<file path="src/rtl/fifo_uart_pkg.sv">
// Shared definitions for the FIFO-fed UART transmitter: TX FSM state
// encodings and default parameter values.
// Optional feature macro: FIFO_UART_PARITY_EN (adds an even-parity bit).
package fifo_uart_pkg;

  localparam int DEF_DATA_BITS    = 8;
  localparam int DEF_FIFO_DEPTH   = 16;
  localparam int DEF_CLKS_PER_BIT = 87;
  localparam int DEF_STOP_BITS    = 1;

  typedef enum logic [2:0] {
    ST_IDLE,
    ST_START,
    ST_DATA,
`ifdef FIFO_UART_PARITY_EN
    ST_PARITY,
`endif
    ST_STOP
  } tx_state_e;

endpackage

</file>
<file path="src/rtl/fifo_uart_tx_fifo.sv">
// sync_fifo: circular single-clock FIFO with occupancy count, full/empty
// flags and a registered overflow pulse for dropped writes.
// Storage is deliberately left out of reset; only pointers and count clear.
module sync_fifo
  import fifo_uart_pkg::*;
#(
  parameter int WIDTH = DEF_DATA_BITS,
  parameter int DEPTH = DEF_FIFO_DEPTH
) (
  input  logic                   clk,
  input  logic                   rst,
  input  logic                   wr_en,
  input  logic [WIDTH-1:0]       wr_data,
  input  logic                   rd_en,
  output logic [WIDTH-1:0]       rd_data,
  output logic                   full,
  output logic                   empty,
  output logic [$clog2(DEPTH):0] count,
  output logic                   overflow
);

  localparam int PTR_W = $clog2(DEPTH);

  logic [WIDTH-1:0] mem [DEPTH];
  logic [PTR_W-1:0] wr_ptr;
  logic [PTR_W-1:0] rd_ptr;
  logic             wr_acc;
  logic             rd_acc;

  assign full    = (count == (PTR_W+1)'(DEPTH));
  assign empty   = (count == '0);
  assign wr_acc  = wr_en & ~full;
  assign rd_acc  = rd_en & ~empty;
  assign rd_data = mem[rd_ptr];

  // Storage write; no reset so the array maps onto plain RAM.
  always_ff @(posedge clk) begin
    if (wr_acc) mem[wr_ptr] <= wr_data;
  end

  // Pointers wrap naturally (power-of-two depth); count tracks net push/pop.
  always_ff @(posedge clk or posedge rst) begin
    if (rst) begin
      wr_ptr   <= '0;
      rd_ptr   <= '0;
      count    <= '0;
      overflow <= 1'b0;
    end else begin
      overflow <= wr_en & full;
      if (wr_acc) wr_ptr <= wr_ptr + 1'b1;
      if (rd_acc) rd_ptr <= rd_ptr + 1'b1;
      case ({wr_acc, rd_acc})
        2'b10:   count <= count + 1'b1;
        2'b01:   count <= count - 1'b1;
        default: count <= count;
      endcase
    end
  end

endmodule

</file>
<file path="src/rtl/fifo_uart_tx.sv">
// fifo_uart_tx: FIFO-buffered UART transmitter. Frames are sent back to
// back while the FIFO holds data; Tx_Serial is registered.
// Optional feature macro: FIFO_UART_PARITY_EN (even-parity bit after data).
//
// state  | meaning
// IDLE   | line high, waiting for FIFO data
// START  | start bit (low)
// DATA   | data bits, LSB first
// PARITY | even parity of the data bits (macro builds only)
// STOP   | stop bit(s), high; Tx_Done on the final cycle
module fifo_uart_tx
  import fifo_uart_pkg::*;
#(
  parameter int DATA_BITS    = DEF_DATA_BITS,
  parameter int FIFO_DEPTH   = DEF_FIFO_DEPTH,
  parameter int CLKS_PER_BIT = DEF_CLKS_PER_BIT,
  parameter int STOP_BITS    = DEF_STOP_BITS
) (
  input  logic                        Clock,
  input  logic                        Reset,
  input  logic                        Wr_En,
  input  logic [DATA_BITS-1:0]        Wr_Data,
  output logic                        Wr_Overflow,
  output logic                        f_full,
  output logic                        f_empty,
  output logic [$clog2(FIFO_DEPTH):0] f_count,
  output logic                        Tx_Serial,
  output logic                        Tx_Active,
  output logic                        Tx_Done
);

  // Cycle counter must reach STOP_BITS*CLKS_PER_BIT-1, the longest phase.
  localparam int STOP_CLKS = STOP_BITS * CLKS_PER_BIT;
  localparam int CNT_W     = $clog2(STOP_CLKS);
  localparam int BIT_W     = $clog2(DATA_BITS);

  localparam logic [CNT_W-1:0] BIT_RELOAD  = CNT_W'(CLKS_PER_BIT - 1);
  localparam logic [CNT_W-1:0] STOP_RELOAD = CNT_W'(STOP_CLKS - 1);
  localparam logic [BIT_W-1:0] LAST_BIT    = BIT_W'(DATA_BITS - 1);

  tx_state_e            state_q, state_d;
  logic [CNT_W-1:0]     cnt_q, cnt_d;
  logic [BIT_W-1:0]     bit_q, bit_d;
  logic [DATA_BITS-1:0] shift_q, shift_d;
  logic                 serial_q, serial_d;
  logic                 pop;
  logic [DATA_BITS-1:0] fifo_rd_data;
`ifdef FIFO_UART_PARITY_EN
  logic                 parity_q, parity_d;
`endif

  sync_fifo #(
    .WIDTH (DATA_BITS),
    .DEPTH (FIFO_DEPTH)
  ) u_fifo (
    .clk      (Clock),
    .rst      (Reset),
    .wr_en    (Wr_En),
    .wr_data  (Wr_Data),
    .rd_en    (pop),
    .rd_data  (fifo_rd_data),
    .full     (f_full),
    .empty    (f_empty),
    .count    (f_count),
    .overflow (Wr_Overflow)
  );

  assign Tx_Serial = serial_q;
  assign Tx_Active = (state_q != ST_IDLE);
  assign Tx_Done   = (state_q == ST_STOP) && (cnt_q == '0);

  // State and datapath registers; reset aborts any frame in flight.
  always_ff @(posedge Clock or posedge Reset) begin
    if (Reset) begin
      state_q  <= ST_IDLE;
      cnt_q    <= '0;
      bit_q    <= '0;
      shift_q  <= '0;
      serial_q <= 1'b1;
`ifdef FIFO_UART_PARITY_EN
      parity_q <= 1'b0;
`endif
    end else begin
      state_q  <= state_d;
      cnt_q    <= cnt_d;
      bit_q    <= bit_d;
      shift_q  <= shift_d;
      serial_q <= serial_d;
`ifdef FIFO_UART_PARITY_EN
      parity_q <= parity_d;
`endif
    end
  end

  // Next-state, next line level and FIFO pop; line level is registered so
  // it changes on the same edge as the state.
  always_comb begin
    state_d  = state_q;
    cnt_d    = cnt_q;
    bit_d    = bit_q;
    shift_d  = shift_q;
    serial_d = serial_q;
    pop      = 1'b0;
`ifdef FIFO_UART_PARITY_EN
    parity_d = parity_q;
`endif
    case (state_q)
      ST_IDLE: begin
        serial_d = 1'b1;
        if (!f_empty) begin
          pop      = 1'b1;
          shift_d  = fifo_rd_data;
          state_d  = ST_START;
          cnt_d    = BIT_RELOAD;
          serial_d = 1'b0;
`ifdef FIFO_UART_PARITY_EN
          parity_d = ^fifo_rd_data;
`endif
        end
      end
      ST_START: begin
        if (cnt_q == '0) begin
          state_d  = ST_DATA;
          cnt_d    = BIT_RELOAD;
          bit_d    = LAST_BIT;
          serial_d = shift_q[0];
        end else begin
          cnt_d = cnt_q - 1'b1;
        end
      end
      ST_DATA: begin
        if (cnt_q == '0) begin
          shift_d = shift_q >> 1;
          if (bit_q == '0) begin
`ifdef FIFO_UART_PARITY_EN
            state_d  = ST_PARITY;
            cnt_d    = BIT_RELOAD;
            serial_d = parity_q;
`else
            state_d  = ST_STOP;
            cnt_d    = STOP_RELOAD;
            serial_d = 1'b1;
`endif
          end else begin
            bit_d    = bit_q - 1'b1;
            cnt_d    = BIT_RELOAD;
            serial_d = shift_q[1];
          end
        end else begin
          cnt_d = cnt_q - 1'b1;
        end
      end
`ifdef FIFO_UART_PARITY_EN
      ST_PARITY: begin
        if (cnt_q == '0) begin
          state_d  = ST_STOP;
          cnt_d    = STOP_RELOAD;
          serial_d = 1'b1;
        end else begin
          cnt_d = cnt_q - 1'b1;
        end
      end
`endif
      ST_STOP: begin
        if (cnt_q == '0) begin
          if (!f_empty) begin
            pop      = 1'b1;
            shift_d  = fifo_rd_data;
            state_d  = ST_START;
            cnt_d    = BIT_RELOAD;
            serial_d = 1'b0;
`ifdef FIFO_UART_PARITY_EN
            parity_d = ^fifo_rd_data;
`endif
          end else begin
            state_d  = ST_IDLE;
            serial_d = 1'b1;
          end
        end else begin
          cnt_d = cnt_q - 1'b1;
        end
      end
      default: begin
        state_d  = ST_IDLE;
        serial_d = 1'b1;
      end
    endcase
  end

endmodule

</file>
<file path="config.mk">
export PLATFORM = ihp-sg13g2
export DESIGN_NAME = fifo_uart_tx
export DESIGN_NICKNAME = d
export VERILOG_FILES = /design/src/rtl/fifo_uart_pkg.sv /design/src/rtl/fifo_uart_tx_fifo.sv /design/src/rtl/fifo_uart_tx.sv
export SDC_FILE = /design/constraint.sdc
export NUM_CORES = 1
export LEC_CHECK = 0
export ABC_AREA = 1
export BUFFER_PORTS_ARGS = -buffer_cell sg13g2_buf_4
export CAP_MARGIN = 10
export CORE_MARGIN = 20
export CORE_UTILIZATION = 30
export DETAILED_ROUTE_END_ITERATION = 6
export GPL_TIMING_DRIVEN = 0
export HOLD_SLACK_MARGIN = 0.03
export PLACE_DENSITY_LB_ADDON = 0.05
export SYNTH_ARGS = -nofsm -noshare
export SYNTH_HDL_FRONTEND = slang
export SYNTH_SLANG_ARGS = --single-unit
</file>
<file path="constraint.sdc">
create_clock -name Clock -period 3.04 [get_ports Clock]
set_clock_uncertainty 0.05 [all_clocks]
set_input_delay 0.304 -clock Clock [delete_from_list [all_inputs] [get_ports Clock]]
set_output_delay 0.304 -clock Clock [all_outputs]
set_load 0.01 [all_outputs]
</file>
<file path="ihp-sg13g2_excerpts/config.mk">
# From ihp-sg13g2/config.mk (excerpt)
# A value set with ?= is a default, which the design's own settings replace.
export DONT_USE_CELLS += \
sg13g2_lgcp_1 \
sg13g2_sighold \
sg13g2_slgcp_1 \
sg13g2_dfrbp_2
export CORE_MARGIN ?= 17.5
export PLACE_DENSITY ?= 0.65
export MIN_ROUTING_LAYER    ?= Metal2
export MAX_ROUTING_LAYER    ?= Metal5
</file>
<file path="ihp-sg13g2_excerpts/tech.lef">
# From ihp-sg13g2/lef/sg13g2_tech.lef (excerpt)
LAYER Metal2
  TYPE ROUTING ;
  DIRECTION VERTICAL ;
  PITCH 0.48 ;
  WIDTH 0.20 ;
END Metal2
LAYER Metal3
  TYPE ROUTING ;
  DIRECTION HORIZONTAL ;
  PITCH 0.42 ;
  WIDTH 0.20 ;
END Metal3
LAYER Metal4
  TYPE ROUTING ;
  DIRECTION VERTICAL ;
  PITCH 0.48 ;
  WIDTH 0.20 ;
END Metal4
LAYER Metal5
  TYPE ROUTING ;
  DIRECTION HORIZONTAL ;
  PITCH 0.42 ;
  WIDTH 0.20 ;
END Metal5
# From ihp-sg13g2/lef/sg13g2_stdcell.lef (excerpt)
SITE CoreSite
  CLASS CORE ;
  SIZE 0.48 BY 3.78 ;
END CoreSite
</file>
<file path="ihp-sg13g2_excerpts/setRC.tcl">
# From ihp-sg13g2/setRC.tcl (excerpt)
# kohm/um and pF/um, for estimates until the routed wires are extracted.
set_layer_rc -layer Metal2 -resistance 2.53519E-03 -capacitance 1.69121E-04
set_layer_rc -layer Metal3 -resistance 1.54329E-03 -capacitance 1.82832E-04
set_layer_rc -layer Metal4 -resistance 6.31424E-04 -capacitance 1.66454E-04
set_layer_rc -layer Metal5 -resistance 6.84051E-04 -capacitance 8.57431E-05
set_wire_rc -signal -resistance 2.07259E-03 -capacitance 1.73072E-04
set_wire_rc -clock -resistance 2.48603E-03 -capacitance 1.44812E-04
</file>
<file path="ihp-sg13g2_excerpts/cells.lib">
/* Excerpt of the cell library that the flow read, with its values unchanged. It holds, for a
   selection of cell families, the type with the most total area after synthesis of the first run.
   It also covers part of the worst setup path after synthesis of the first run. Delay tables are
   given for some arcs of that path. Further tables are examples, with their first few index points
   only. Other cells, attributes and tables are omitted. */
/* ihp-sg13g2/lib/sg13g2_stdcell_typ_1p20V_25C.lib */
library (sg13g2_stdcell_typ_1p20V_25C) {
  delay_model : table_lookup;
  capacitive_load_unit (1,pf);
  leakage_power_unit : "1pW";
  time_unit : "1ns";
  voltage_unit : "1V";
  input_threshold_pct_fall : 50;
  input_threshold_pct_rise : 50;
  nom_temperature : 25;
  nom_voltage : 1.2;
  output_threshold_pct_fall : 50;
  output_threshold_pct_rise : 50;
  slew_lower_threshold_pct_fall : 20;
  slew_lower_threshold_pct_rise : 20;
  slew_upper_threshold_pct_fall : 80;
  slew_upper_threshold_pct_rise : 80;
  operating_conditions (sg13g2_stdcell_typ_1p20V_25C) {
    process : 1;
    temperature : 25;
    voltage : 1.2;
  }
  power_lut_template (POWER_7x7ds1) {
    variable_1 : input_transition_time;
    variable_2 : total_output_net_capacitance;
  }
  lu_table_template (TIMING_DELAY_7x7ds1) {
    variable_1 : input_net_transition;
    variable_2 : total_output_net_capacitance;
  }
  power_lut_template (passive_POWER_7x1ds1) {
    variable_1 : input_transition_time;
  }
  cell (sg13g2_dfrbpq_1) {
    area : 48.9888;
    cell_leakage_power : 510.516;
    pin (Q) {
      direction : "output";
      function : "IQ";
      max_capacitance : 0.3;
    }
    pin (CLK) {
      direction : "input";
      capacitance : 0.00276968;
      rise_capacitance : 0.00296935;
      fall_capacitance : 0.00253673;
      internal_power () {
        rise_power (passive_POWER_7x1ds1) {
          index_1 ("0.0186, 0.0966, 0.174");
          values ( \
            "0.0110468, 0.0106605, 0.0106869" \
          );
        }
      }
    }
    pin (D) {
      direction : "input";
      capacitance : 0.00141962;
      rise_capacitance : 0.00140953;
      fall_capacitance : 0.00142972;
    }
    pin (RESET_B) {
      direction : "input";
      capacitance : 0.00508666;
      rise_capacitance : 0.00509659;
      fall_capacitance : 0.00507838;
    }
    ff (IQ,IQN) {
      clear : "RESET_B'";
      clocked_on : "CLK";
      next_state : "D";
    }
  }
  cell (sg13g2_nand2_1) {
    area : 7.2576;
    cell_leakage_power : 81.2456;
    pin (Y) {
      direction : "output";
      function : "!(A*B)";
      max_capacitance : 0.3;
    }
    pin (A) {
      direction : "input";
      capacitance : 0.00288593;
      rise_capacitance : 0.00292764;
      fall_capacitance : 0.00284422;
    }
    pin (B) {
      direction : "input";
      capacitance : 0.00297812;
      rise_capacitance : 0.00309603;
      fall_capacitance : 0.0028602;
    }
  }
  cell (sg13g2_nand3_1) {
    area : 9.072;
    pin (Y) {
      direction : "output";
      function : "!(A*B*C)";
      max_capacitance : 0.3;
      timing () {
        related_pin : "C";
        timing_sense : negative_unate;
        timing_type : combinational;
        cell_fall (TIMING_DELAY_7x7ds1) {
          index_1 ("0.0186, 0.0966, 0.174, 0.3294, 0.6408, 1.263, 2.5074");
          index_2 ("0.001, 0.0234, 0.039, 0.0648, 0.108, 0.18, 0.3");
          values ( \
            "0.0571511, 0.192513, 0.285443, 0.439264, 0.696317, 1.12471, 1.839", \
            "0.0828929, 0.223763, 0.317191, 0.471129, 0.728545, 1.15743, 1.87152", \
            "0.099889, 0.250183, 0.344842, 0.499122, 0.756678, 1.18554, 1.8998", \
            "0.123249, 0.295429, 0.395541, 0.55316, 0.811579, 1.24064, 1.95658", \
            "0.153729, 0.37037, 0.482429, 0.65214, 0.919915, 1.35218, 2.06685", \
            "0.191117, 0.4857, 0.621321, 0.817591, 1.11162, 1.56554, 2.29138", \
            "0.248953, 0.650458, 0.832689, 1.07665, 1.42319, 1.93123, 2.70611" \
          );
        }
      }
    }
    pin (A) {
      direction : "input";
      capacitance : 0.00287977;
      rise_capacitance : 0.00291574;
      fall_capacitance : 0.0028438;
    }
    pin (B) {
      direction : "input";
      capacitance : 0.00300949;
      rise_capacitance : 0.00311491;
      fall_capacitance : 0.00290407;
    }
    pin (C) {
      direction : "input";
      capacitance : 0.00297917;
      rise_capacitance : 0.00310025;
      fall_capacitance : 0.00285809;
    }
  }
  cell (sg13g2_nor2_1) {
    area : 7.2576;
    pin (Y) {
      direction : "output";
      function : "!(A+B)";
      max_capacitance : 0.3;
      timing () {
        related_pin : "B";
        timing_sense : negative_unate;
        timing_type : combinational;
        cell_rise (TIMING_DELAY_7x7ds1) {
          index_1 ("0.0186, 0.0966, 0.174, 0.3294, 0.6408, 1.263, 2.5074");
          index_2 ("0.001, 0.0234, 0.039, 0.0648, 0.108, 0.18, 0.3");
          values ( \
            "0.0354437, 0.167884, 0.257977, 0.406183, 0.654438, 1.06774, 1.75696", \
            "0.0583183, 0.203188, 0.293381, 0.442158, 0.690831, 1.10461, 1.79402", \
            "0.0706742, 0.236449, 0.327929, 0.476635, 0.725244, 1.14, 1.82824", \
            "0.0875366, 0.294866, 0.395804, 0.54924, 0.798443, 1.21217, 1.90141", \
            "0.110238, 0.382659, 0.507416, 0.682432, 0.944948, 1.36212, 2.05097", \
            "0.139966, 0.503209, 0.664244, 0.885028, 1.19355, 1.64636, 2.34522", \
            "0.178398, 0.659607, 0.878351, 1.16965, 1.5666, 2.11326, 2.89652" \
          );
        }
      }
    }
    pin (A) {
      direction : "input";
      capacitance : 0.00304068;
      rise_capacitance : 0.00301218;
      fall_capacitance : 0.00306918;
    }
    pin (B) {
      direction : "input";
      capacitance : 0.00291906;
      rise_capacitance : 0.00299277;
      fall_capacitance : 0.00284534;
    }
  }
  cell (sg13g2_o21ai_1) {
    area : 9.072;
    cell_leakage_power : 126.64;
    pin (Y) {
      direction : "output";
      function : "!((A1+A2)*B1)";
      max_capacitance : 0.3;
      timing () {
        related_pin : "A2";
        timing_sense : negative_unate;
        timing_type : combinational;
        cell_rise (TIMING_DELAY_7x7ds1) {
          index_1 ("0.0186, 0.0966, 0.174, 0.3294, 0.6408, 1.263, 2.5074");
          index_2 ("0.001, 0.0234, 0.039, 0.0648, 0.108, 0.18, 0.3");
          values ( \
            "0.0584838, 0.216364, 0.323736, 0.501108, 0.797254, 1.29094, 2.11355", \
            "0.0878974, 0.251992, 0.359716, 0.537206, 0.834034, 1.32767, 2.1505", \
            "0.108542, 0.286795, 0.394957, 0.572486, 0.869307, 1.3633, 2.186", \
            "0.138326, 0.351492, 0.466028, 0.646014, 0.942668, 1.43697, 2.25916", \
            "0.182284, 0.454787, 0.590403, 0.787454, 1.09313, 1.58775, 2.4096", \
            "0.246029, 0.602823, 0.773941, 1.01491, 1.36082, 1.8818, 2.7062", \
            "0.341258, 0.812032, 1.03885, 1.34698, 1.78162, 2.39048, 3.28783" \
          );
        }
      }
      internal_power () {
        related_pin : "B1";
        rise_power (POWER_7x7ds1) {
          index_1 ("0.0186, 0.0966, 0.174");
          index_2 ("0.001, 0.0234");
          values ( \
            "0.00172614, 0.00224959", \
            "0.00156982, 0.00200902", \
            "0.00172095, 0.00186158" \
          );
        }
      }
    }
    pin (A1) {
      direction : "input";
      capacitance : 0.00337155;
      rise_capacitance : 0.00346418;
      fall_capacitance : 0.00327892;
    }
    pin (A2) {
      direction : "input";
      capacitance : 0.0033406;
      rise_capacitance : 0.00352754;
      fall_capacitance : 0.00315366;
    }
    pin (B1) {
      direction : "input";
      capacitance : 0.00320963;
      rise_capacitance : 0.00329962;
      fall_capacitance : 0.00311964;
    }
  }
}
</file>
---- The excerpt's cells in the synthesized netlist of the first run ----
instances and area
  cell type         count  area of all instances (um^2)
  dfrbpq_1          163    7985.2
  o21ai_1           164    1487.8
  nand2_1           182    1320.9
  nand3_1           83     753.0
  nor2_1            29     210.5
  other types (23)  266    2265.7
  all cells         887    14023.0

---- Cell delays on the worst setup path before layout of the first run ----
OpenSTA, ideal clock, no wires.
launch
  kind .................................... flip-flop to flip-flop
  clock arrival at the launching flip-flop .. 0.0000 ns
arcs
  cell type  arc     edges       input slew (ns)  fanout  output load (pF)  arc delay (ns)
  dfrbpq_1   CLK->Q  rise->fall  0.0000           5       0.0251            0.2039
  inv_1      A->Y    fall->rise  0.0837           2       0.0088            0.0658
  nand4_1    C->Y    rise->fall  0.0552           3       0.0079            0.1465
  nor2_1     B->Y    fall->rise  0.1273           2       0.0130            0.1452
  nor2_1     B->Y    rise->fall  0.1374           3       0.0135            0.0987
  inv_2      A->Y    fall->rise  0.0703           4       0.0176            0.0588
  nand3_1    C->Y    rise->fall  0.0513           1       0.0036            0.0836
  buf_4      A->X    fall->fall  0.0603           7       0.0277            0.1011
  xnor2_1    B->Y    fall->fall  0.0370           3       0.0089            0.1118
  o21ai_1    A2->Y   fall->rise  0.0736           2       0.0058            0.1141
  nand3_1    A->Y    rise->fall  0.1002           1       0.0028            0.0824
  nand2_1    A->Y    fall->rise  0.0626           1       0.0029            0.0411
  nand2_1    A->Y    rise->fall  0.0330           1       0.0014            0.0362
end of the path
  arrival ................................. 1.2891 ns
  required time ........................... 2.8708 ns
  path slack .............................. 1.5817 ns

==> results of run 1 <==
## flip-flops by register name, indices dropped and copies added, names as in the netlist
signal / flops
shift_q: 8
u_fifo.count: 5
cnt_q: 7
bit_q: 3
Tx_Serial: 1
u_fifo.mem: 128
u_fifo.wr_ptr: 4
state_q: 2
u_fifo.overflow: 1
u_fifo.rd_ptr: 4
## layout by cell type, fill, tap and decap left out, types with 29 or more instances in the layout
| cell type | synthesis | final |
|---|---|---|
| tiehi | 1 | 128 |
| inv_1 | 67 | 70 |
| o21ai_1 | 164 | 164 |
| nand3_1 | 83 | 83 |
| dfrbpq_1 | 163 | 163 |
| a21oi_1 | 51 | 51 |
| nor2_1 | 29 | 29 |
| buf_8 | 0 | 33 |
| nand2_1 | 182 | 182 |
| nand2b_1 | 45 | 45 |
| buf_1 | 40 | 93 |
## layout make-up
| cell class | count | area, um^2 |
|---|---|---|
| fill | 2945 | 28440 |
| sequential | 163 | 7985 |
| multi-input combinational | 606 | 5265 |
| clock buffer | 49 | 1504 |
| tie | 128 | 929.0 |
| timing repair buffer | 82 | 820.1 |
| buffer | 49 | 393.7 |
| inverter | 68 | 372.0 |
| clock inverter | 3 | 16.33 |
## final timing paths
kind                             startpoint  cells past startpoint  slack (ns)                end
max                        u_fifo.rd_ptr[2]                     10        0.94         shift_q[5]
min                              Wr_Data[4]                      3        0.06  u_fifo.mem[13][4]
max reg2reg                u_fifo.rd_ptr[2]                     10        0.94         shift_q[5]
min reg2reg                u_fifo.mem[4][6]                      2        0.23   u_fifo.mem[4][6]
max in group asynchronous             Reset                      5        2.17   u_fifo.rd_ptr[0]
min in group asynchronous             Reset                      3        0.21   u_fifo.wr_ptr[0]
## where the power goes
part           internal [mW]  switching [mW]
sequential              4.01           0.270
clock                   1.56           0.738
combinational          0.490           0.679
## critical path: stages, from the launching register on
cell	delay, ns
dfrbpq_1	0.16
buf_1	0.14
buf_1	0.23
inv_1	0.27
buf_1	0.21
buf_1	0.28
nand3_1	0.28
nand3_1	0.08
nand3_1	0.15
nand3_1	0.07
o21ai_1	0.05
## metal layers
| layer | share of wire | wire (um) | vias to the layer above |
|---|---|---|---|
| Metal1 | - | - | 3478 |
| Metal2 | 0.49 | 17980 | 3049 |
| Metal3 | 0.47 | 17340 | 132 |
| Metal4 | 0.044 | 1611 | 2 |
| Metal5 | 0.00097 | 36 | - |
## what timing repair did
item | CTS | global route
setup buffers | 0 | 0
hold buffers | 8 | 0
endpoints found under the hold margin | 8 | 0
## cells by family after synthesis
logic type	count (synthesis)
other	1
AND/OR/NAND/NOR	364
XOR/XNOR	10
AO/OA/AOI/OAI	232
buffers and inverters	117
flip-flops	163
## through the flow
step	area, um^2	power, mW	instances
after floorplan	14950	5.026	1014
after global placement	15250	5.443	1035
after detailed placement	15630	5.479	1088
after CTS	17290	7.812	1148
after global routing	17290	8.118	1148
final	17290	7.751	1148
==> metrics.md, run 1 <==
| Metric | Value |
|---|---|
| Worst skew pair latency | 0.37 ns |
| N_taps | 0 |
| Violated checks | fanout limit |
| Share of cells above drive strength 1 | 0.08449 |
| Initial antenna violation count | 0 |
| Top cells by count, synth | 182 x nand2_1, 164 x o21ai_1, 163 x dfrbpq_1 |
| Mapped Cells | 887 |
| Leak | 1860 nW |
| Root Driver | buf_8 |
| Clock Sinks | 163 |
| Metal3 Usage GRT | 0.1281 |
| Final Core Density | 0.3781 |
| HP Class | primary input to flip-flop |
| Largest family of logic cells by synthesized area | simple AND/OR/NAND/NOR gates |
| Seq cells post-synth | 163 |
| Ports | 22 |
| WS Path Type | flip-flop to flip-flop |
| Min Hold Slack | 0.05825 ns |
| Deepest clock path buffer count | 3 |
| Vias/cell | 5.802 |
| Total CTS buffers | 49 |
| Worst-path fanout max | 8 |
| GRT Util Overall | 0.07582 |
| Slew HR | 0.8543 |
| Period utilization | 0.6897 |
| Antenna-violating nets left | 0 |
| GRT Metal2 Usage | 0.1768 |
| Place WS | 0.9385 ns |
| DR vias | 6661 |
| VDD IR-drop max | 13830 uV |
| DP HPWL | 28.40 mm |
| # rows | 56 |
| Antenna cells | 0 |
| Die Height | 256.2 um |
| Slew at the pin closest to its max-slew limit | 0.3654 ns |
| Max-slew violations | 0 |
| Max-fanout violation count | 1 |
| Simple-gate share of the synthesized area | 0.2121 |
| Post-synth top area cell | dfrbpq_1 |
| GRT busiest layer | Metal2 |
| Fmax | 476.9 MHz |
| Post-CTS sizing | 0 |
| Post-synth cell types | 28 |
| RSZ-0062 raised after global routing | no |
| Initial Util | 0.3067 |
| Top cell type's share of synthesized area | 0.5694 |
| Routed WL | 36.96 mm |
| Fin Setup TNS | 0 ns |
| H-tree depth | 5 |
| Crit end category | flip-flop |
| DR DRC count | 0 |
| Core Region | 0.04572 mm^2 |
| DR iter-0 viols | 294 |
| Die width | 256.2 um |
| Crit path DAT | 2.30 ns |
| Mapped Avg Cell Area | 15.81 um^2 |
| Largest net degree at the start of global routing | 17 |
| Setup Viol. Count Final | 0 |
| CTS tree | built |
| Final GP Congestion | 0.4531 |
| Outcome | finished with violations |
| Nets | 1158 |
| Number of detailed-route iterations in the first pass | 4 |
| Total global routing overflow | 0 |
| Type of origin of the critical path | flip-flop |
| IO buf count | 21 |
| Syn Std Cell Area | 0.01402 mm^2 |
| PwrDens | 448.4 mW/mm^2 |
| Final hold viol count | 0 |
| Synth Flop Type | dfrbpq_1 |
| Syn-to-layout area delta | 23.26% |
| MaxCap Viol Count | 0 |
| Period minus WS final | 2.097 ns |
| Critical Path RT | 3.24 ns |
| Count leader, synth | nand2_1 |
| Die ar. | 0.06564 mm^2 |
| PnR worst setup slack | 0.9433 ns |
| GRT Metal4 Usage | 0.003523 |
| Number of global-route vias before repair | 6914 |
| Proportion of synthesized area in mux cells | 0 |
| First-pass GRT wire length | 53.73 mm |
| Top area cells in the synthesized netlist | dfrbpq_1 57%, o21ai_1 11%, nand2_1 9.4% |
| Yosys warning total | 1 |
| Reg clk slew, reported paths | 0.03 ns |
| XOR/XNOR Fraction of Synth Area | 0.01035 |
| Compound-gate portion of the synthesized area | 0.1530 |
| Drt wl/cell | 32.20 um |
| Post-synthesis sequential area ratio | 0.5694 |
No activity file was read; power rests on OpenSTA's default activity.
==> run 2: changes to the inputs <==
clock period = 1.88 ns   (was 3.04 ns; I/O delays follow)
==> metrics.md, run 2 (synthesized netlist as in run 1, its figures left out) <==
| Metric | Value |
|---|---|
| HP Class | primary input to asynchronous set/reset pin (was primary input to flip-flop) |
| Largest net degree at the start of global routing | 17 (unchanged) |
| DR DRC count | 0 (unchanged) |
| # rows | 56 (unchanged) |
| Clk network pwr share | 0.296 (was 0.297) |
| Max-fanout violation count | 1 (unchanged) |
| Outcome | finished with violations (unchanged) |
| Total CTS buffers | 49 (unchanged) |
| Die Height | 256.2 um (unchanged) |
| Place WS | -0.2215 ns (was 0.9385 ns) |
| Clock Sinks | 163 (unchanged) |
| PnR worst setup slack | 0.06728 ns (was 0.9433 ns) |
| Crit path DAT | 2.00 ns (was 2.30 ns) |
| Ports | 22 (unchanged) |
| Switching pwr | 2.778 mW (was 1.687 mW) |
| Metal4 wire len | 1.107 mm (was 1.611 mm) |
| Metal2 Wirelength | 18.63 mm (was 17.98 mm) |
| Period minus WS final | 1.813 ns (was 2.097 ns) |
| Fmax | 551.7 MHz (was 476.9 MHz) |
| Root Driver | buf_8 (unchanged) |
| VDD IR-drop max | 21570 uV (was 13830 uV) |
| PwrDens | 717.8 mW/mm^2 (was 448.4 mW/mm^2) |
| Slew HR | 0.8591 (was 0.8543) |
| Crit end category | flip-flop (unchanged) |
| Violated checks | fanout limit (unchanged) |
| Worst-path fanout max | 8 (unchanged) |
| DP HPWL | 28.40 mm (unchanged) |
| Biggest regs | u_fifo.mem (128), shift_q (8), cnt_q (7) (unchanged) |
| Die width | 256.2 um (unchanged) |
| Syn-to-layout area delta | 25.42% (was 23.26%) |
| Min Hold Slack | 0.09730 ns (was 0.05825 ns) |
| Initial Util | 0.3067 (unchanged) |
| GRT Util Overall | 0.07604 (was 0.07582) |
| First-pass GRT wire length | 53.89 mm (was 53.73 mm) |
| Nets | 1176 (was 1158) |
| Most frequent cells in the layout | 172 x nand2_1, 164 x o21ai_1, 163 x dfrbpq_1 (was 182 x nand2_1, 164 x o21ai_1, 163 x dfrbpq_1) |
| FF-to-FF setup slack | 0.07 ns (was 0.94 ns) |
| N_taps | 0 (unchanged) |
| Leak | 1843 nW (was 1860 nW) |
| Routed WL | 37.23 mm (was 36.96 mm) |
| Most common cell after layout, fill and taps aside | nand2_1 (unchanged) |
| Max reg flops | 128 (unchanged) |
| Final GP Congestion | 0.4531 (unchanged) |
| Final Cell Area | 0.01759 mm^2 (was 0.01729 mm^2) |
| Final hold viol count | 0 (unchanged) |
| Sequential cell fraction of total power | 0.548 (was 0.552) |
| Total internal power | 9.846 mW (was 6.062 mW) |
| Worst skew pair latency | 0.37 ns (about the same) |
| Number of detailed-route iterations in the first pass | 4 (unchanged) |
| Placement Cell Area | 0.01563 mm^2 (unchanged) |
| Tot Pwr | 12.63 mW (was 7.751 mW) |
| Setup Viol. Count Final | 0 (unchanged) |
| CTS tree | built (unchanged) |
| MaxCap Viol Count | 0 (unchanged) |
| Placed Cells | 1088 (unchanged) |
| Core Region | 0.04572 mm^2 (unchanged) |
| H-tree depth | 5 (unchanged) |
| Period utilization | 0.9642 (was 0.6897) |
| Type of origin of the critical path | flip-flop (unchanged) |
| Die ar. | 0.06564 mm^2 (unchanged) |
| Deepest clock path buffer count | 3 (unchanged) |
| IO buf count | 21 (unchanged) |
| Reg clk slew, reported paths | 0.03 ns (about the same) |
| DR iter-0 viols | 283 (was 294) |
| DR vias | 6699 (was 6661) |
| Metal3 wire length | 17.41 mm (was 17.34 mm) |
| Share of cells above drive strength 1 | 0.1175 (was 0.08449) |
| Drt wl/cell | 31.93 um (was 32.20 um) |
| Slew at the pin closest to its max-slew limit | 0.3534 ns (was 0.3654 ns) |
| Comb power frac | 0.156 (was 0.151) |
| Initial antenna violation count | 0 (unchanged) |
| Total global routing overflow | 0 (unchanged) |
| Critical Path RT | 2.07 ns (was 3.24 ns) |
| Antenna-violating nets left | 0 (unchanged) |
| WS Path Type | flip-flop to flip-flop (unchanged) |
| Fin cells | 1166 (was 1148) |
| Max-slew violations | 0 (unchanged) |
| Antenna cells | 0 (unchanged) |
| Number of global-route vias before repair | 6927 (was 6914) |
| Biggest register | u_fifo.mem (unchanged) |
| Vias/cell | 5.745 (was 5.802) |
| Sw Ratio | 0.2200 (was 0.2177) |
==> run 2: changes by cell type in the layout (fill, tap and decap cells not counted), sizes merged <==
cell / delta
buf: +17
dlygate4sd3: +1
==> run 2: critical path, stage by stage (launching register included) <==
cell and delay (ns):
dfrbpq_1 0.17, buf_1 0.09, buf_2 0.15, nand2_1 0.07
inv_1 0.10, buf_1 0.22, buf_4 0.21, a22oi_1 0.07
nand3_1 0.09, nand3_1 0.22, nand3_1 0.14, nand2_1 0.07
o21ai_1 0.04
==> run 2: power groups by stage <==
stage / Combinational, mW / Clock [mW] / Sequential, mW
after floorplan: 1.31 / 0 / 6.81
after global placement: 1.84 / 0 / 6.96
after detailed placement: 1.89 / 0 / 6.97
after CTS: 1.93 / 3.79 / 6.93
after global routing: 2.25 / 3.94 / 7.02
final: 1.98 / 3.73 / 6.92
==> run 2: final cells by class <==
| cell class | count | area, um^2 |
|---|---|---|
| clock buffer | 49 | 1504 |
| timing repair buffer | 100 | 1058 |
| buffer | 49 | 395.5 |
| sequential | 163 | 7985 |
| tie | 128 | 929.0 |
| inverter | 68 | 379.2 |
| clock inverter | 3 | 16.33 |
| multi-input combinational | 606 | 5322 |
| fill | 2943 | 28130 |
==> run 2: per-stage QoR <==
stage,util,setup TNS (ns)
global placement,0.3335,0
finish,0.3847,0
floorplan,-,0
global route,0.3847,-0.003664
CTS,0.3796,-0.4486
detailed placement,0.3419,-4.215
==> run 2: final timing paths <==
path | start | to | cells past startpoint
hold reg to reg | u_fifo.mem[4][6] | u_fifo.mem[4][6] | 2
hold / removal | Reset | u_fifo.wr_ptr[0] | 3
min in group Clock | u_fifo.mem[4][6] | u_fifo.mem[4][6] | 2
setup / recovery | u_fifo.rd_ptr[0] | shift_q[3] | 12
max in group asynchronous | Reset | bit_q[0] | 5
setup reg to reg | u_fifo.rd_ptr[0] | shift_q[3] | 12
==> run 2: what timing repair did <==
action,CTS,global route
hold buffers,9,0
resized for setup,20,22
setup buffers,1,16
pin swaps,1,8
setup endpoints to repair,65,108
endpoints found under the hold margin,10,0
==> run 2: layer usage <==
layer | share of wire | global-route usage
Metal5 | 0.0023 | 0
Metal4 | 0.030 | 0.003523
Metal3 | 0.47 | 0.1283
Metal2 | 0.50 | 0.1776
==> run 3: changes to the inputs <==
BUFFER_PORTS_ARGS = not set   (was -buffer_cell sg13g2_buf_4)
DONT_BUFFER_PORTS = 1   (was not set)
SKIP_LAST_GASP = 1   (was not set)
==> metrics.md, run 3 (synthesized netlist as in run 1, its figures left out) <==
| Metric | Value |
|---|---|
| Outcome | finished with violations (unchanged) |
| Violated checks | fanout limit (unchanged) |
| Most frequent cells in the layout | 172 x nand2_1, 164 x o21ai_1, 163 x dfrbpq_1 (unchanged) |
| Setup Viol. Count Final | 0 (unchanged) |
| Number of global-route vias before repair | 6882 (was 6927) |
| Fmax | 576.7 MHz (was 551.7 MHz) |
| Max-slew violations | 0 (unchanged) |
| Initial Util | 0.3067 (unchanged) |
| MaxCap Viol Count | 0 (unchanged) |
| Critical Path RT | 2.07 ns (about the same) |
| GRT busiest layer | Metal2 (unchanged) |
| Metal3 Usage GRT | 0.1301 (was 0.1283) |
| Die Height | 256.2 um (unchanged) |
| Die width | 256.2 um (unchanged) |
| Crit end category | flip-flop (unchanged) |
| Die ar. | 0.06564 mm^2 (unchanged) |
| Routed WL | 37.41 mm (was 37.23 mm) |
| Reg clk slew, reported paths | 0.03 ns (about the same) |
| Period utilization | 0.9223 (was 0.9642) |
| Final GP Congestion | 0.4602 (was 0.4531) |
| Worst-path fanout max | 8 (unchanged) |
| Reg2reg end | shift_q[5] (was shift_q[3]) |
| Share of cells above drive strength 1 | 0.1046 (was 0.1175) |
| Reg2Reg Depth | 9 (was 12) |
| Vias/cell | 5.861 (was 5.745) |
| Place WS | -0.3017 ns (was -0.2215 ns) |
| Drt wl/cell | 32.87 um (was 31.93 um) |
| Antenna-violating nets left | 0 (unchanged) |
| Crit path from | u_fifo.rd_ptr[1] (was u_fifo.rd_ptr[0]) |
| Root Driver | buf_8 (unchanged) |
| Deepest clock path buffer count | 3 (unchanged) |
| Worst skew pair latency | 0.37 ns (about the same) |
| PwrDens | 728.5 mW/mm^2 (was 717.8 mW/mm^2) |
| Final hold viol count | 0 (unchanged) |
| GRT Metal2 Usage | 0.1765 (was 0.1776) |
| GRT Metal4 Usage | 0.002592 (was 0.003523) |
| Final Cell Area | 0.01723 mm^2 (was 0.01759 mm^2) |
| VDD IR-drop max | 18640 uV (was 21570 uV) |
| Antenna cells | 0 (unchanged) |
| Placement Cell Area | 0.01533 mm^2 (was 0.01563 mm^2) |
| Clock Sinks | 163 (unchanged) |
| Most common cell after layout, fill and taps aside | nand2_1 (unchanged) |
| HP Class | primary input to flip-flop (was primary input to asynchronous set/reset pin) |
| Total global routing overflow | 0 (unchanged) |
| DR iter-0 viols | 352 (was 283) |
| Period minus WS final | 1.734 ns (was 1.813 ns) |
| DP HPWL | 28.53 mm (was 28.40 mm) |
| DR DRC count | 0 (unchanged) |
| Total CTS buffers | 49 (unchanged) |
| Biggest register | u_fifo.mem (unchanged) |
| First-pass GRT wire length | 53.62 mm (was 53.89 mm) |
| Hold Path Stages | 2 |
| GRT Util Overall | 0.07611 (was 0.07604) |
| Slew HR | 0.8541 (was 0.8591) |
| H-tree depth | 5 (unchanged) |
| Ports | 22 (unchanged) |
| Leak | 1854 nW (was 1843 nW) |
| IO buf count | 0 (was 21) |
| # rows | 56 (unchanged) |
| RSZ-0062 raised after global routing | yes |
| DR vias | 6670 (was 6699) |
| Slew at the pin closest to its max-slew limit | 0.3657 ns (was 0.3534 ns) |
| WS Path Type | flip-flop to flip-flop (unchanged) |
| Max-fanout violation count | 1 (unchanged) |
| Setup crit end | shift_q[5] (was shift_q[3]) |
| N_taps | 0 (unchanged) |
| Hold path start | Wr_Data[6] |
| Crit path DAT | 1.93 ns (was 2.00 ns) |
| CTS tree | built (unchanged) |
| Nets | 1148 (was 1176) |
| Worst reg2reg path startpoint | u_fifo.rd_ptr[1] (was u_fifo.rd_ptr[0]) |
| Number of detailed-route iterations in the first pass | 4 (unchanged) |
| Type of origin of the critical path | flip-flop (unchanged) |
| Max reg flops | 128 (unchanged) |
| PnR worst setup slack | 0.1460 ns (was 0.06728 ns) |
| Filler cell count | 2975 (was 2943) |
| Largest net degree at the start of global routing | 17 (unchanged) |
| Core Region | 0.04572 mm^2 (unchanged) |
| Initial antenna violation count | 0 (unchanged) |
| Fin Setup TNS | 0 ns (unchanged) |
| FF-to-FF setup slack | 0.15 ns (was 0.07 ns) |
| Biggest regs | u_fifo.mem (128), shift_q (8), cnt_q (7) (unchanged) |
| Syn-to-layout area delta | 22.89% (was 25.42%) |
## run 3: routing by layer
metal | vias up | wire length (um)
Metal5 | - | 0
Metal2 | 3071 | 18450
Metal3 | 136 | 17670
Metal1 | 3463 | -
Metal4 | 0 | 1286
## run 3: power breakdown
part / internal (mW) / total (mW) / switching (mW)
Clock: 2.53 / 3.74 / 1.21
Combinational: 0.770 / 1.88 / 1.11
Sequential: 6.48 / 6.94 / 0.453
Total: 9.78 / 12.6 / 2.77
## run 3: repair_timing
item,4_1_cts,5_1_grt
setup buffers,4,6
setup endpoints to repair,113,48
pin swaps,3,7
hold endpoints to repair,33,0
gates resized for setup,29,17
hold buffers,9,0
## run 3: worst min path at each step
stage	endpoint	slack, ns
6_report	u_fifo.mem[9][6]	0.07
5_1_grt	u_fifo.mem[10][6]	0.05
4_1_cts	u_fifo.mem[10][6]	0.04
3_5_place_dp	u_fifo.mem[1][7]	0.23
3_3_place_gp	u_fifo.mem[4][3]	0.23
2_1_floorplan	u_fifo.mem[0][0]	0.22
## run 3: final cells by class
type / instances / area (um^2) / share of cell area
flip-flops and latches: 163 / 7985 / 0.4634
multi-input cells: 606 / 5322 / 0.3088
clock buffers: 49 / 1504 / 0.08728
tie cells: 128 / 929.0 / 0.05391
repair buffers: 72 / 700.4 / 0.04064
plain buffers: 49 / 397.4 / 0.02306
inverters: 68 / 379.2 / 0.02200
clock inverters: 3 / 16.33 / 0.0009476
## run 3: stage by stage
step	util	power, mW	cells	hold slack (ns)
2_1_floorplan	-	8.128	1014	0.2157
3_3_place_gp	0.3269	8.735	1014	0.2263
3_5_place_dp	0.3353	8.792	1067	0.2290
4_1_cts	0.3748	12.63	1132	0.03961
5_1_grt	0.3769	13.13	1138	0.05385
6_report	0.3769	12.56	1138	0.06883
## run 3: critical path, stage by stage (launching register included)
cell and delay [ns]:
dfrbpq_1 0.17, inv_1 0.18, buf_1 0.18, buf_1 0.27, nand3_1 0.21, nand3_1 0.15, nand3_1 0.15, nand3_1 0.11
nand3_1 0.08, o21ai_1 0.05
